## config.mk

```make
export PLATFORM = asap7
export DESIGN_NAME = axis_master_gen
export DESIGN_NICKNAME = d
export VERILOG_FILES = /design/src/rtl/axis_master_gen.sv
export SDC_FILE = /design/constraint.sdc
export NUM_CORES = 1
export LEC_CHECK = 0
export BUFFER_PORTS_ARGS = -buffer_cell BUFx2_ASAP7_75t_R
export CORE_MARGIN = 0.5
export CORE_UTILIZATION = 40
export CORNER = TC
export DETAILED_ROUTE_END_ITERATION = 16
export MAX_ROUTING_LAYER = M5
export PLACE_DENSITY = 0.61
export SLEW_MARGIN = 10
export SYNTH_ARGS = -nofsm -noshare
export SYNTH_HDL_FRONTEND = slang
export SYNTH_SLANG_ARGS = --single-unit
```

## constraint.sdc

```tcl
# times in ps, capacitances in fF
create_clock -name clk -period 436 [get_ports clk]
set_input_delay 21.8 -clock clk [delete_from_list [all_inputs] [get_ports clk]]
set_output_delay 21.8 -clock clk [all_outputs]
set_load 1 [all_outputs]
```

## src/rtl/axis_master_gen.sv

```systemverilog
// AXI-Stream traffic master: emits a programmed number of packets with
// configurable length, tail keep, payload pattern and valid throttle.
module axis_master_gen #(
  parameter int unsigned DATA_WD      = 32,
  parameter int unsigned DATA_BYTE_WD = DATA_WD / 8,
  parameter int unsigned BYTE_CNT_WD  = $clog2(DATA_BYTE_WD),
  parameter int unsigned LEN_WD       = 8,
  parameter int unsigned PKT_WD       = 16,
  parameter logic [31:0] LFSR_SEED    = 32'hACE1_2B3D
) (
  input  logic                    clk,
  input  logic                    rst,
  input  logic                    start,
  input  logic                    cfg_mode,
  input  logic [LEN_WD-1:0]       cfg_burst_len,
  input  logic [PKT_WD-1:0]       cfg_pkt_num,
  input  logic [BYTE_CNT_WD:0]    cfg_tail_bytes,
  input  logic [3:0]              cfg_throttle,
  output logic                    busy,
  output logic                    done,
  output logic [PKT_WD-1:0]       pkt_cnt,
  output logic                    valid_m,
  output logic [DATA_WD-1:0]      data_m,
  output logic [DATA_BYTE_WD-1:0] keep_m,
  output logic                    last_m,
  input  logic                    ready_m
);

  typedef enum logic [1:0] {IDLE, RUN, DONE} state_t;

  localparam logic [15:0] THR_SEED = LFSR_SEED[15:0];

  state_t state, state_nxt;

  logic                 mode_q;
  logic [LEN_WD-1:0]    len_q;
  logic [PKT_WD-1:0]    pkt_num_q;
  logic [BYTE_CNT_WD:0] tail_q;
  logic [3:0]           thr_q;

  logic [LEN_WD-1:0]    beat_idx;
  logic [PKT_WD-1:0]    ld_pkt;
  logic [7:0]           byte_cnt;
  logic [31:0]          dlfsr;
  logic [15:0]          tlfsr;

  // Galois data LFSR, taps 32,22,2,1
  function automatic logic [31:0] dstep(input logic [31:0] v);
    return (v >> 1) ^ (v[0] ? 32'h8020_0003 : 32'h0);
  endfunction

  // Fibonacci throttle LFSR, x^16+x^14+x^13+x^11+1
  function automatic logic [15:0] tstep(input logic [15:0] v);
    return {v[14:0], v[15] ^ v[13] ^ v[12] ^ v[10]};
  endfunction

  // The beat loaded on the start cycle is built from the raw cfg inputs and
  // fresh run state; later beats use the latched copies.
  logic                 first, hs, slot, more, load, beat_last;
  logic                 src_mode;
  logic [LEN_WD-1:0]    src_len, src_idx;
  logic [PKT_WD-1:0]    src_pkt_num, src_ldpkt, pkt_cnt_inc;
  logic [BYTE_CNT_WD:0] src_tail;
  logic [3:0]           src_thr, thr_val;
  logic [7:0]           src_b;
  logic [31:0]          src_lfsr;

  assign first       = (state == IDLE) && start;
  assign hs          = valid_m && ready_m;
  assign pkt_cnt_inc = pkt_cnt + PKT_WD'(1);

  // Select the configuration / run-state sources feeding the beat builder
  always_comb begin
    src_mode    = first ? cfg_mode : mode_q;
    src_len     = first ? ((cfg_burst_len == '0) ? LEN_WD'(1) : cfg_burst_len) : len_q;
    src_pkt_num = first ? cfg_pkt_num : pkt_num_q;
    src_tail    = first ? cfg_tail_bytes : tail_q;
    src_thr     = first ? cfg_throttle : thr_q;
    src_idx     = first ? '0 : beat_idx;
    src_ldpkt   = first ? '0 : ld_pkt;
    src_b       = first ? '0 : byte_cnt;
    src_lfsr    = first ? LFSR_SEED : dlfsr;
    thr_val     = first ? THR_SEED[3:0] : tlfsr[3:0];
    slot        = first || ((state == RUN) && (!valid_m || hs));
    more        = (src_ldpkt != src_pkt_num);
    load        = slot && more && (thr_val <= src_thr);
    beat_last   = (src_idx == src_len - LEN_WD'(1));
  end

  logic [DATA_WD-1:0]      beat_data;
  logic [DATA_BYTE_WD-1:0] beat_keep;
  int unsigned             tail_n;

  // Build payload and keep for the beat that would be loaded this cycle
  always_comb begin
    beat_data = '0;
    beat_keep = '1;
    if (src_tail == '0)
      tail_n = (src_lfsr % DATA_BYTE_WD) + 1;
    else if (32'(src_tail) > DATA_BYTE_WD)
      tail_n = DATA_BYTE_WD;
    else
      tail_n = 32'(src_tail);
    if (src_mode) begin
      for (int unsigned j = 0; j < DATA_WD / 32; j++)
        beat_data[32*j +: 32] = src_lfsr ^ (32'(j) * 32'h9E37_79B9);
    end else begin
      for (int unsigned k = 0; k < DATA_BYTE_WD; k++)
        beat_data[DATA_WD-1-8*k -: 8] = src_b + 8'(k);
    end
    for (int unsigned k = 0; k < DATA_BYTE_WD; k++)
      beat_keep[DATA_BYTE_WD-1-k] = !beat_last || (k < tail_n);
  end

  // State register
  always_ff @(posedge clk) begin
    if (rst) state <= IDLE;
    else     state <= state_nxt;
  end

  // Next-state decode and status outputs; a zero-packet run completes via
  // one RUN cycle with nothing pending, so done lands two cycles after start
  always_comb begin
    state_nxt = state;
    busy      = 1'b0;
    done      = 1'b0;
    unique case (state)
      IDLE: if (start) state_nxt = RUN;
      RUN: begin
        busy = 1'b1;
        if ((hs && last_m && (pkt_cnt_inc == pkt_num_q)) ||
            ((pkt_num_q == '0) && !valid_m))
          state_nxt = DONE;
      end
      DONE: begin
        done      = 1'b1;
        state_nxt = IDLE;
      end
      default: state_nxt = IDLE;
    endcase
  end

  // Config latch, LFSRs, beat counters and registered AXIS outputs.
  // The start cycle consumes the seed as its throttle draw, so the throttle
  // LFSR continues from the seed's successor.
  always_ff @(posedge clk) begin
    if (rst) begin
      mode_q    <= 1'b0;
      len_q     <= '0;
      pkt_num_q <= '0;
      tail_q    <= '0;
      thr_q     <= '0;
      pkt_cnt   <= '0;
      beat_idx  <= '0;
      ld_pkt    <= '0;
      byte_cnt  <= '0;
      dlfsr     <= LFSR_SEED;
      tlfsr     <= THR_SEED;
      valid_m   <= 1'b0;
      data_m    <= '0;
      keep_m    <= '0;
      last_m    <= 1'b0;
    end else begin
      if (first) begin
        mode_q    <= cfg_mode;
        len_q     <= src_len;
        pkt_num_q <= cfg_pkt_num;
        tail_q    <= cfg_tail_bytes;
        thr_q     <= cfg_throttle;
        pkt_cnt   <= '0;
        tlfsr     <= tstep(THR_SEED);
      end else if (state == RUN) begin
        tlfsr <= tstep(tlfsr);
      end
      if (load) begin
        dlfsr    <= dstep(src_lfsr);
        byte_cnt <= src_b + 8'(DATA_BYTE_WD);
        ld_pkt   <= beat_last ? src_ldpkt + PKT_WD'(1) : src_ldpkt;
        beat_idx <= beat_last ? '0 : src_idx + LEN_WD'(1);
        valid_m  <= 1'b1;
        data_m   <= beat_data;
        keep_m   <= beat_keep;
        last_m   <= beat_last;
      end else begin
        if (first) begin
          dlfsr    <= LFSR_SEED;
          byte_cnt <= '0;
          ld_pkt   <= '0;
          beat_idx <= '0;
        end
        if (slot) valid_m <= 1'b0;
      end
      if ((state == RUN) && hs && last_m) pkt_cnt <= pkt_cnt_inc;
    end
  end

endmodule

```

Word-level counts from Yosys, hierarchy flattened
Cells that the tools add are included. Widths: inputs -> output; s select.

Add/sub/neg operators: 9. Multiplexer cells: 32. Bitwise logic cells: 4. Reduce and logical (&&, ||, !) cells: 28. $lt $le $gt $ge: 6. Equality and inequality tests: 7.

Operators with widths (number): $mux 32 (4); $mux 16 (6); $lt 1x32->1 const A (2); $lt 2x32->1 const A (2); $mux 8 (7); $add 16x1->16 const B (2); $xor 31x32->32 (1); $mux 15 (2); $add 8x1->8 const B (2); $add 8x2->8 const B (2); $eq 16x16->1 (1); $logic_not 16->1 (1); $ne 16x16->1 (1); $logic_and 1x1->1 (10); $mux 3 (3); $add 8x3->8 const B (1); $eq 8x8->1 (1); $logic_not 8->1 (1); $mux 4 (2); $sub 8x1->8 const B (1); $logic_or 1x1->1 (7); $reduce_bool 2->1 (3); $mux 1 (5); $le 4x4->1 (1); other kinds (13) (18).

Bits in registers: 168. Output and inout port bits: 56.

Depth between registers and ports, before layout
Gate-level depths: netlist (run 1).

Word-level depth: 8. Gate-level depth with buffers: 13. Depth with buffers taken out: 8.

Least setup slack after synthesis (run 1)
No wires, ideal clock.

Path type: register to register. Start point: register pkt_cnt[1]. End point: register state[1]. Clock period less this slack: 428.5 ps. Data arrival time: 408.2 ps. Cell stages (with the launch flop): 11. Setup time: 20.3 ps. Data required time: 415.7 ps. Setup slack: 7.5 ps. Cells stage by stage: DFFHQNx1 > BUFx2 > OR5x1 > BUFx2 > OR4x1 > OR4x1 > XNOR2x2 > AND5x1 > AND4x1 > AO31x2 > AND3x1.

Longest elaborated chain between the ends: 6.

Ends and longest elaborated chain: from (decl) (line 21) `output logic [PKT_WD-1:0] pkt_cnt,`; from (signal assigned) (line 193) `if ((state == RUN) && hs && last_m) pkt_cnt <= pkt_cnt_inc;`; $add 16x1->16 (line 70) `assign pkt_cnt_inc = pkt_cnt + PKT_WD'(1);`; $eq 16x16->1 (line 131) `if ((hs && last_m && (pkt_cnt_inc == pkt_num_q)) ||`; $logic_and 1x1->1 (line 131); $logic_or 1x1->1 (line 131); $ne 2x2->1 (no source line); $reduce_and 2->1 (no source line); to (signal assigned) (line 118) `else state <= state_nxt;`; to (decl) (line 33) `state_t state, state_nxt;`.

No other way between the ends. A chain may end at the register's enable or synchronous reset.

Final worst setup path (run 1)
Start point: register state[0]. End point: register ld_pkt[13].

Longest elaborated chain between the ends: 7. Elaborated cells between the ends (all ways): 20. Classes of those cells: add/sub (2); order compare (1); eq/ne (3); mux (8); reduce/logical (6).

Ends and longest elaborated chain: $logic_not 2->1 (line 68) `assign first = (state == IDLE) && start;`; $logic_and 1x1->1 (line 68); $mux 8 / $mux 16 (equally long branches); $sub 8x1->8 / $ne 16x16->1 (equally long branches) (line 87, 85); $eq 8x8->1 / $logic_and 1x1->1 (equally long branches) (line 87, 86); $mux 16 / $logic_and 1x1->1 (equally long branches) (line 178, 86); $mux 16 (*) (line 175) `if (load) begin`; to (signal assigned) (line 178) `ld_pkt <= beat_last ? src_ldpkt + PKT_WD'(1) : src_ldpkt;`; to (decl) (line 42) `logic [PKT_WD-1:0] ld_pkt;`.

Mark *: on every way between the ends. The rest lies on a longest branch, timed or not.

==> results of run 1 <==
## power groups by stage
| stage | registers [mW] | logic [mW] | clock network [mW] |
|---|---|---|---|
| floorplan | 0.527 | 0.211 | 0 |
| global placement | 0.533 | 0.254 | 0 |
| detailed placement | 0.533 | 0.255 | 0 |
| CTS | 0.517 | 0.267 | 0.431 |
| global route | 0.518 | 0.283 | 0.444 |
| finish | 0.517 | 0.270 | 0.427 |
## cell type report
cell class,instances,share of cell area [%]
multi-input cells,761,49.8
flip-flops and latches,168,30.0
clock buffers,26,3.10
inverters,125,3.36
clock inverters,6,0.349
repair buffers,216,10.9
well taps,138,2.47
## through the flow
step | hold slack, ps | utilization, %
after CTS | 0.222 | 46.5
after global routing | 0.0747 | 46.7
after global placement | 51.7 | 43.6
after floorplan | 29.8 | -
after detailed placement | 51.4 | 43.6
final | 4.41 | 46.7
## Yosys cell counts (2+ instances only)
library cell          instances  area, µm²
BUFx2_ASAP7_75t_R            75       5.47
AO21x1_ASAP7_75t_R          111       9.71
AND4x1_ASAP7_75t_R           15       1.53
OR5x1_ASAP7_75t_R             7      0.816
AND2x2_ASAP7_75t_R           44       3.85
OA21x2_ASAP7_75t_R           38       3.88
INVx1_ASAP7_75t_R           125       5.47
DFFHQNx1_ASAP7_75t_R        168       49.0
AND3x1_ASAP7_75t_R           40       3.50
NOR2x1_ASAP7_75t_R           59       5.16
AO31x2_ASAP7_75t_R            5       1.17
OA211x2_ASAP7_75t_R          42       4.90
NOR3x1_ASAP7_75t_R            9       1.44
BUFx3_ASAP7_75t_R             7      0.612
OR3x1_ASAP7_75t_R            49       4.29
OR2x2_ASAP7_75t_R            30       2.62
NAND3x1_ASAP7_75t_R           3      0.481
AND5x1_ASAP7_75t_R            6      0.700
AOI221x1_ASAP7_75t_R          3      0.612
OR4x1_ASAP7_75t_R            27       2.76
OAI21x1_ASAP7_75t_R          24       2.80
XNOR2x2_ASAP7_75t_R          49       7.86
NAND2x1_ASAP7_75t_R          94       8.22
XOR2x2_ASAP7_75t_R           23       3.69
AO221x1_ASAP7_75t_R           7       1.02
OA222x2_ASAP7_75t_R           2      0.350
AOI211x1_ASAP7_75t_R         11       1.92
AO32x1_ASAP7_75t_R            2      0.233
OA22x2_ASAP7_75t_R            3      0.437
OAI22x1_ASAP7_75t_R           6      0.875
AO22x1_ASAP7_75t_R            2      0.262
AOI22x1_ASAP7_75t_R           4      0.583
AOI21x1_ASAP7_75t_R          44       5.13
## sequential cells by signal, indices dropped and copies added, names as in the netlist
signal	count
beat_idx	8
byte_cnt	8
data_m	32
dlfsr	32
keep_m	4
last_m	1
ld_pkt	16
len_q	8
mode_q	1
pkt_cnt	16
pkt_num_q	16
state	2
tail_q	3
thr_q	4
tlfsr	16
valid_m	1
## worst paths after layout
check	from	endpoint	slack, ps	depth (start not counted)
worst min-delay path	cfg_throttle[0]	thr_q[0]	4	4
worst min register to register	keep_m[3]	keep_m[3]	54	1
worst max-delay path	state[0]	ld_pkt[13]	12	9
worst max register to register	state[0]	ld_pkt[13]	12	9
## metal layers
layer  vias to the layer above  share of wire (%)  GRT usage, %
M7                           -                  0             -
M6                           0                  0             -
M1                        4154                  -             -
M5                           0                1.7          2.07
M4                          69                6.3          1.66
M3                         447                 47          18.6
M2                        5786                 45          24.5
## placed cells by master (no fill, tap or decap), types with 4 or more instances in the layout
master,n
AND3x1_ASAP7_75t_R,39
AOI22x1_ASAP7_75t_R,4
OA21x2_ASAP7_75t_R,38
NAND2x1_ASAP7_75t_R,94
NOR2x1_ASAP7_75t_R,58
BUFx4f_ASAP7_75t_R,4
BUFx2_ASAP7_75t_R,159
BUFx3_ASAP7_75t_R,46
AO31x2_ASAP7_75t_R,5
OA211x2_ASAP7_75t_R,42
AND4x1_ASAP7_75t_R,15
OAI22x1_ASAP7_75t_R,6
OR4x1_ASAP7_75t_R,27
AO21x1_ASAP7_75t_R,111
AOI21x1_ASAP7_75t_R,44
OR3x1_ASAP7_75t_R,49
XNOR2x2_ASAP7_75t_R,49
DFFHQNx1_ASAP7_75t_R,168
AOI211x1_ASAP7_75t_R,11
AND5x1_ASAP7_75t_R,6
BUFx10_ASAP7_75t_R,18
AND2x2_ASAP7_75t_R,44
OAI21x1_ASAP7_75t_R,24
XOR2x2_ASAP7_75t_R,23
INVx1_ASAP7_75t_R,124
NOR3x1_ASAP7_75t_R,9
BUFx6f_ASAP7_75t_R,10
OR2x2_ASAP7_75t_R,30
OR5x1_ASAP7_75t_R,7
AO221x1_ASAP7_75t_R,6
## logic make-up after synthesis
logic type / share of synthesized area [%]
xor gates and xnor gates: 8.15
and+or+nand+nor: 25.0
buffers and inverters: 8.25
adders and majority gates: 0.0926
AOI/OAI and AO/OA: 24.0
DFF: 34.6
## what timing repair did
action                                 in CTS  in global routing
gates resized for setup                     0                  3
endpoints found under the hold margin      32                  2
hold buffers                               65                  2
setup buffers                               0                  4
setup endpoints to repair                   0                 57
## tightest hold or removal path, delay by kind of cell
kind                   cells  cell delay [ps]
buffers and inverters      3               53
AOI/OAI and AO/OA          1               30
==> summary.md, run 1 <==
- 4 — maximum level of the CTS H-tree
- 42.6% — fraction of power consumed by sequential logic
- 0 — number of remaining DRC errors
- 67 — largest net degree at the start of global routing
- 0 — setup violators final
- 21 — maximum net fanout on the critical path
- 11.6 ps — crit path setup slack, layout
- 7.26 — mean number of vias per cell
- 4.79 mm — first-pass GRT wire length
- 0.125 µm² — post-synthesis area per instance
- 69 ps — Critical Path Max Stage Delay
- 0 — Final ANT Viol Nets
- 0 ps — final setup TNS
- no — RSZ-0062 raised after global routing
- 36 — count of different cell masters after synthesis
- 1337 — Post-Place Cells
- 1.39 mm — M2 Routed Length
- 28.2% — switching fraction of total power
- 0.619 — routability congestion estimate
- AND5x1_ASAP7_75t_R — cell with the most instances on the worst path
- 2400 µV — maximum resistive drop on vdd
- 2.16 mm — placed wire-length estimate
- 157 nW — total leakage power
- finished, final reports clean — status
- 1440 — Finished Layout Cells
- 165 ps — worst slew pin tran
- simple AND/OR/NAND/NOR gates — largest delay contributor family on the critical path
- 2.16 µm — final routed wire length divided by cell count
- 49.0 µm² — Storage cell area
- primary input to flop — type of the most critical hold path
- 40.6% — Starting Density
- 3.12 mm — wire length reported by the detailed router
- 81.2 µm² — area of combinational cells with multiple inputs
- 4 — first-pass detailed-route iteration total
- 152 µm² — placed cell area
- 0% — share of synthesized flip-flops with an asynchronous set or reset
- 37.6% — fraction of layout cells with a size suffix above 1
- 0 — Ant. Diodes
- 195 µm — M4 wire len
- NAND3x1 > BUFx6f > AO33x2 > BUFx3 > XNOR2x2 > AND4x1 > AND5x1 > AND5x1 > OA21x2 — critical-path cell list
- 0 — max-slew violation count
- 17 — number of buffers created by CTS
- 1 — count of warnings emitted by yosys
- flop — kind of start point of the critical path
- flop to flop — critical path start-end classification
- 87 ps — Skew-Pair Late Insertion Delay
- 872 µW — Cell Int Power
- 97.3% — portion of the clock cycle consumed by the worst path in the final layout
- 1828 — Fill cells
- 342 µW — P_sw
- 15.1% — Layout Area Growth over Synthesis
- 1325 — nets@finish
- 12.5% — total track usage
- AND5x1_ASAP7_75t_R — slowest cell on the critical path
- built — CTS tree
- 142 µm² — Post-Synthesis Cell Area
- 393 µm² — floorplan die area
- 424 ps — minimum clock period after layout
- 35.2% — clock network fraction of total power
- 22.3% — combinational power share
- 19.8 µm — horizontal die dimension
- 168 — synthesized flop and latch total
- 2 — Critical path buffers and inverters
- 349 µm² — Placeable Area
- 10500 — via count of the routed design
- 69 — standard-cell row count
- 7.58 ps — setup slack after placement
- 1137 — number of instances in the synthesized netlist
- 497 ps — data arrival time of the critical path
- 0 — Max Cap Viol
- 34.6% — part of the Yosys area used for sequential elements
- DFFHQNx1_ASAP7_75t_R — ys flop type
- 9478 — via count of the first global-routing pass
- 1173 — post-synthesis net count
- 168 — TritonCTS Sinks
- 1.47 mm — sum of M3 wire segment lengths after detailed routing
- 19.8 µm — die height
- flop — Critical Path End Type
- BUFx4_ASAP7_75t_R — clock root buffer
- 2.36 GHz — maximum operating frequency
- 6.05 ps — Worst Clk Skew
- 92 — number of top-level pins
- 508 ps — critical path required time
- 2 — CTS max path bufs
- 0 — aggregate global routing overflow
- 0 — Final Hold Violating Endpoints
- 163 µm² — area of all placed cells without fillers
- 48.3% — Worst slew margin
- 7440 mW/mm² — total power per unit cell area
- 1.21 mW — post-layout power
- 17 ps — Clock transition at path regs
- 91 — number of buffers added on ports
- 293 — violation count after the first detailed-routing iteration
Power figures use the tool's default switching activity.
==> inputs of run 2 (changes only) <==
Settings changed: CORE_UTILIZATION 40 to 45, PLACE_DENSITY 0.61 to 0.67.
==> run 2 against run 1 <==
Effect of this change:
- hold slack got worse by 2.7 ps
- first-iteration DRC count fell by 3.1%
- sequential power barely moved
- count of clock-buffer cells in the layout fell by 5
- setup slack got worse by 7.1 ps
- fmax fell by 1.6%
- via count fell by 0.68%
- final cell count fell by 0.83%
- critical path depth rose by 1
- flip-flop and latch count did not move
- highest routed layer unchanged
==> summary.md, run 2 (synthesis results as in run 1) <==
- 2.10 µm — final routed wire length divided by cell count
- 0 — Final Hold Violating Endpoints
- 499 ps — data arrival time of the critical path
- 0 — max-slew violation count
- built — CTS tree
- yes — RSZ-0062 raised after global routing
- 66 — largest net degree at the start of global routing
- 0 — setup violators final
- 2.32 GHz — maximum operating frequency
- 88 ps — Skew-Pair Late Insertion Delay
- 10400 — via count of the routed design
- 4 — first-pass detailed-route iteration total
- 92 — number of top-level pins
- 2.11 mm — placed wire-length estimate
- 18.7 µm — horizontal die dimension
- rst — HP Start
- 52.9% — Core Util, Final
- 3.01 mm — wire length reported by the detailed router
- 0 — aggregate global routing overflow
- 4.54 ps — crit path setup slack, layout
- 1.44 mm — sum of M3 wire segment lengths after detailed routing
- BUFx4_ASAP7_75t_R — clock root buffer
- 1321 — nets@finish
- 3 — number of cells on the worst hold path
- 151 µm² — placed cell area
- 18.7 µm — die height
- data_m: 32 flops, dlfsr: 32 flops — largest registers
- 7590 mW/mm² — total power per unit cell area
- 65 — standard-cell row count
- data_m[14] — end point of the most critical hold path
- 504 ps — critical path required time
- 91 — number of buffers added on ports
- 18 ps — Clock transition at path regs
- 37.4% — fraction of layout cells with a size suffix above 1
- primary input to flop — type of the most critical hold path
- 54.2% — Worst slew margin
- 6.60 ps — setup slack after placement
- finished, final reports clean — status
- flop — kind of start point of the critical path
- flop to flop — critical path start-end classification
- 351 µm² — floorplan die area
- 2 — CTS max path bufs
- 4 — maximum level of the CTS H-tree
- DFFHQNx1_ASAP7_75t_R — most common library cell in the layout ignoring fill and taps
- 0 — Final ANT Viol Nets
- 157 nW — total leakage power
- 15.7% — Layout Area Growth over Synthesis
- 1.73 ps — hold slack
- 13.7% — total track usage
- 10 — count of cells along the worst register-to-register path
- 0 — number of remaining DRC errors
- flop — Critical Path End Type
- 284 — violation count after the first detailed-routing iteration
- 164 µm² — area of all placed cells without fillers
- 5 ps — R2R Setup Slk
- 204 µm — M4 wire len
- 99.0% — portion of the clock cycle consumed by the worst path in the final layout
- state[1] — Reg2Reg Launch Point
- 9385 — via count of the first global-routing pass
- 431 ps — minimum clock period after layout
- 6.87 ps — Worst Clk Skew
- 17 — number of buffers created by CTS
- 310 µm² — Placeable Area
- 7.27 — mean number of vias per cell
- 1.31 mm — M2 Routed Length
- 0 — Max Cap Viol
- 168 — TritonCTS Sinks
- 1.24 mW — post-layout power
- 65 — maximum net fanout on the critical path
- 0 — Ant. Diodes
- 168 x DFFHQNx1_ASAP7_75t_R, 158 x BUFx2_ASAP7_75t_R, 124 x INVx1_ASAP7_75t_R, 111 x AO21x1_ASAP7_75t_R, 94 x NAND2x1_ASAP7_75t_R — commonest cells after routing, fill and taps aside
- 147 ps — worst slew pin tran
- 4.69 mm — first-pass GRT wire length
- 2760 µV — maximum resistive drop on vdd
- 0.634 — routability congestion estimate
- data_m[14] — FF-to-FF End
- 45.7% — Starting Density
-- run 2: cell count changes in the layout (fill, tap and decap cells not counted), moves of 2 or more --
| cell | before | now |
|---|---|---|
| INVx5_ASAP7_75t_R | 3 | 1 |
| BUFx6f_ASAP7_75t_R | 10 | 8 |
| BUFx4f_ASAP7_75t_R | 4 | 1 |
| CKINVDCx5p33_ASAP7_75t_R | 0 | 2 |
| CKINVDCx6p67_ASAP7_75t_R | 0 | 3 |
| INVx3_ASAP7_75t_R | 2 | 0 |
| BUFx3_ASAP7_75t_R | 46 | 43 |
| INVx6_ASAP7_75t_R | 1 | 4 |
-- run 2: stage by stage --
| step | cells | TNS (ps) |
|---|---|---|
| finish | 1428 | 0 |
| global placement | 1318 | 0 |
| CTS | 1416 | 0 |
| detailed placement | 1318 | 0 |
| floorplan | 1137 | 0 |
| global route | 1428 | -19.2 |
-- run 2: critical path: stages, from the launching register on --
cell and delay [ps]:
DFFHQNx1_ASAP7_75t_R 61, NAND3x1_ASAP7_75t_R 35, BUFx10_ASAP7_75t_R 41, AO31x2_ASAP7_75t_R 36, AND4x1_ASAP7_75t_R 34, AO221x2_ASAP7_75t_R 40, BUFx6f_ASAP7_75t_R 25, BUFx24_ASAP7_75t_R 31
AOI21x1_ASAP7_75t_R 18, AO21x1_ASAP7_75t_R 27, AOI21x1_ASAP7_75t_R 12
-- run 2: what timing repair did --
action | CTS | global route
endpoints found under the setup margin | 2 | 45
gates cloned | 0 | 0
hold endpoints to repair | 33 | 2
hold buffers | 66 | 2
setup buffers | 0 | 10
resized for setup | 2 | 3
pin swaps | 0 | 2
-- run 2: report_power, final --
part           leakage [nW]  internal [mW]  switching [mW]
clock                  9.08          0.252           0.210
combinational           111          0.130           0.136
sequential             37.0          0.494          0.0219
-- run 2: worst max-delay path by stage --
stage / depth (start not counted) / slack (ps) / to / start
2_1_floorplan: 10 / 7 / state[1] / pkt_cnt[1]
3_3_place_gp: 10 / 11 / data_m[17] / state[1]
3_5_place_dp: 11 / 7 / ld_pkt[4] / state[1]
4_1_cts: 11 / 0.5 / ld_pkt[4] / state[1]
5_1_grt: 10 / -4 / data_m[12] / state[1]
6_report: 10 / 5 / data_m[14] / state[1]
-- run 2: area by class of cell --
| cell class | instances | area (µm²) |
|---|---|---|
| clock inverter | 11 | 2.41 |
| tap | 130 | 3.79 |
| inverter | 125 | 5.48 |
| multi-input combinational | 761 | 81.2 |
| sequential | 168 | 49.0 |
| timing repair buffer | 212 | 17.3 |
| clock buffer | 21 | 4.80 |
| fill | 1630 | 146 |
-- run 2: layer usage --
layer,global-route usage [%],vias up,part of all wire (%)
M3,20.2,458,48
M7,-,-,0
M2,27.2,5707,44
M1,-,4146,-
M4,1.83,74,6.8
M5,2.07,0,1.7
M6,-,0,0
==> inputs of run 3 (changes only) <==
Settings changed: PLACE_DENSITY 0.67 to 0.65.
Clock period 436 ps to 470 ps, I/O delays scaled along.
==> run 3 against run 2 <==
Effect of this change:
- critical path depth down 1
- critical endpoint is now data_m[12]
- wire length rose by 0.13%
- hold slack improved by 1.4 ps
- register-to-register slack worse by 6 ps
- highest routed layer unchanged
- fmax is 8.6% lower
- final cell count decreased by 1.9%
- the flow now finishes with violations (setup timing)
- die area unchanged
==> summary.md, run 3 (synthesis results as in run 1) <==
- finished with violations — status
- setup timing — violated checks
- 7050 mW/mm² — total power per unit cell area
- 0 — max-slew violation count
- NAND3x1 > BUFx10 > NOR3x1 > AO31x2 > AND4x1 > AO221x2 > BUFx6f > OR3x1 > AOI21x1 — critical-path cell list
- 0 — number of remaining DRC errors
- 18.7 µm — die height
- 1304 — Post-Place Cells
- 160 µm² — area of all placed cells without fillers
- DFFHQNx1_ASAP7_75t_R — most common library cell in the layout ignoring fill and taps
- 351 µm² — floorplan die area
- 168 — TritonCTS Sinks
- 12.7% — Layout Area Growth over Synthesis
- 538 ps — critical path required time
- 151 nW — total leakage power
- 0 — Ant. Diodes
- BUFx4_ASAP7_75t_R — clock root buffer
- 149 µm² — placed cell area
- state[1] — Reg2Reg Launch Point
- 10300 — via count of the routed design
- 0 — Final ANT Viol Nets
- -2 ps — R2R Setup Slk
- 3 — number of cells on the worst hold path
- 7.70 ps — Worst Clk Skew
- 540 ps — data arrival time of the critical path
- flop to flop — critical path start-end classification
- DFFHQNx1_ASAP7_75t_R — slowest cell on the critical path
- M2 — grt peak-use layer
- built — CTS tree
- flop — Critical Path End Type
- 1401 — Finished Layout Cells
- 92 — number of top-level pins
- 45.7% — Starting Density
- 17 ps — Clock transition at path regs
- 91 — number of buffers added on ports
- data_m[12] — end point of the most critical hold path
- 1.13 mW — post-layout power
- 2790 µV — maximum resistive drop on vdd
- 0 — Max Cap Viol
- 2 — Critical path buffers and inverters
- no — RSZ-0062 raised after global routing
- 2.15 µm — final routed wire length divided by cell count
- 49.3% — Worst slew margin
- 36.0% — fraction of layout cells with a size suffix above 1
- 2 — CTS max path bufs
- 3.01 mm — wire length reported by the detailed router
- 76 — largest net degree at the start of global routing
- 210 — violation count after the first detailed-routing iteration
- 100% — portion of the clock cycle consumed by the worst path in the final layout
- 3.09 ps — hold slack
- 70 ps — Critical Path Max Stage Delay
- 0 — Final Hold Violating Endpoints
- 2.51% — grt M4 use
- 75 — maximum net fanout on the critical path
- 18.7 µm — horizontal die dimension
- 7.32 — mean number of vias per cell
- 2.12 GHz — maximum operating frequency
- 51.6% — Core Util, Final
- 2 — setup violators final
- 1295 — nets@finish
- -1.94 ps — crit path setup slack, layout
- 2.09 mm — placed wire-length estimate
- 168 x DFFHQNx1_ASAP7_75t_R, 156 x BUFx2_ASAP7_75t_R, 124 x INVx1_ASAP7_75t_R, 111 x AO21x1_ASAP7_75t_R, 94 x NAND2x1_ASAP7_75t_R — commonest cells after routing, fill and taps aside
- simple AND/OR/NAND/NOR gates — largest delay contributor family on the critical path
- primary input to flop — type of the most critical hold path
- 472 ps — minimum clock period after layout
- data_m: 32 flops, dlfsr: 32 flops — largest registers
- 0 — number of gates resized after CTS
- 4 — maximum level of the CTS H-tree
- 89 ps — Skew-Pair Late Insertion Delay
- 20.3% — global routing usage on M3
- 27.2% — GR M2 Demand/Resource
- rst — HP Start
- 4.74 mm — first-pass GRT wire length
- flop — kind of start point of the critical path
- 310 µm² — Placeable Area
- 9228 — via count of the first global-routing pass
- 0.660 — routability congestion estimate
- 0 — aggregate global routing overflow
- data_m[12] — FF-to-FF End
- 17 — number of buffers created by CTS
- 1668 — Fill cells
- 4 — first-pass detailed-route iteration total
- 65 — standard-cell row count
- 162 ps — worst slew pin tran
- 9 — count of cells along the worst register-to-register path
- 13.9% — total track usage
[run 3: metal layers]
layer | up-vias | wire (µm)
M2 | 5639 | 1330
M7 | - | 0
M3 | 460 | 1410
M5 | 0 | 61
M4 | 66 | 213
M6 | 0 | 0
M1 | 4093 | -
[run 3: stage by stage]
step                      setup TNS, ps  setup slack (ps)
after detailed placement              0              35.1
after global placement                0              37.2
final                             -3.64             -1.94
after CTS                             0              26.6
after global routing                  0              7.25
after floorplan                       0              41.5
[run 3: worst register-to-register path, stage delays in order, from the launching register on]
cell and delay (ps):
DFFHQNx1_ASAP7_75t_R 70, NAND3x1_ASAP7_75t_R 37, BUFx10_ASAP7_75t_R 36, NOR3x1_ASAP7_75t_R 71
AO31x2_ASAP7_75t_R 28, AND4x1_ASAP7_75t_R 18, AO221x2_ASAP7_75t_R 49, BUFx6f_ASAP7_75t_R 39
OR3x1_ASAP7_75t_R 91, AOI21x1_ASAP7_75t_R 13
[run 3: layout make-up]
| class | instances | area, µm² | area share (%) |
|---|---|---|---|
| Clock buffer | 26 | 5.32 | 3.33 |
| Clock inverter | 5 | 0.496 | 0.310 |
| Inverter | 125 | 5.48 | 3.43 |
| Multi-Input combinational cell | 761 | 81.1 | 50.8 |
| Sequential cell | 168 | 49.0 | 30.7 |
| Tap cell | 130 | 3.79 | 2.37 |
| Timing Repair Buffer | 186 | 14.6 | 9.13 |
[run 3: power breakdown]
group          switching (mW)  total (mW)  internal, mW
sequential             0.0203       0.479         0.459
clock                   0.170       0.409         0.239
combinational           0.124       0.237         0.113
total                   0.314        1.13         0.811
[run 3: worst max path at each step]
stage | start | endpoint | slack, ps | depth (start not counted)
floorplan | pkt_cnt[1] | state[1] | 41 | 10
global placement | state[1] | ld_pkt[4] | 37 | 10
detailed placement | state[1] | ld_pkt[4] | 35 | 10
CTS | state[1] | ld_pkt[4] | 27 | 10
global route | state[0] | data_m[16] | 7 | 10
finish | state[1] | data_m[12] | -2 | 9
[run 3: repair_timing]
| item | CTS | global route |
|---|---|---|
| endpoints found under the setup margin | 0 | 0 |
| setup buffers | 0 | 0 |
| hold buffers | 64 | 2 |
| hold endpoints to repair | 32 | 2 |
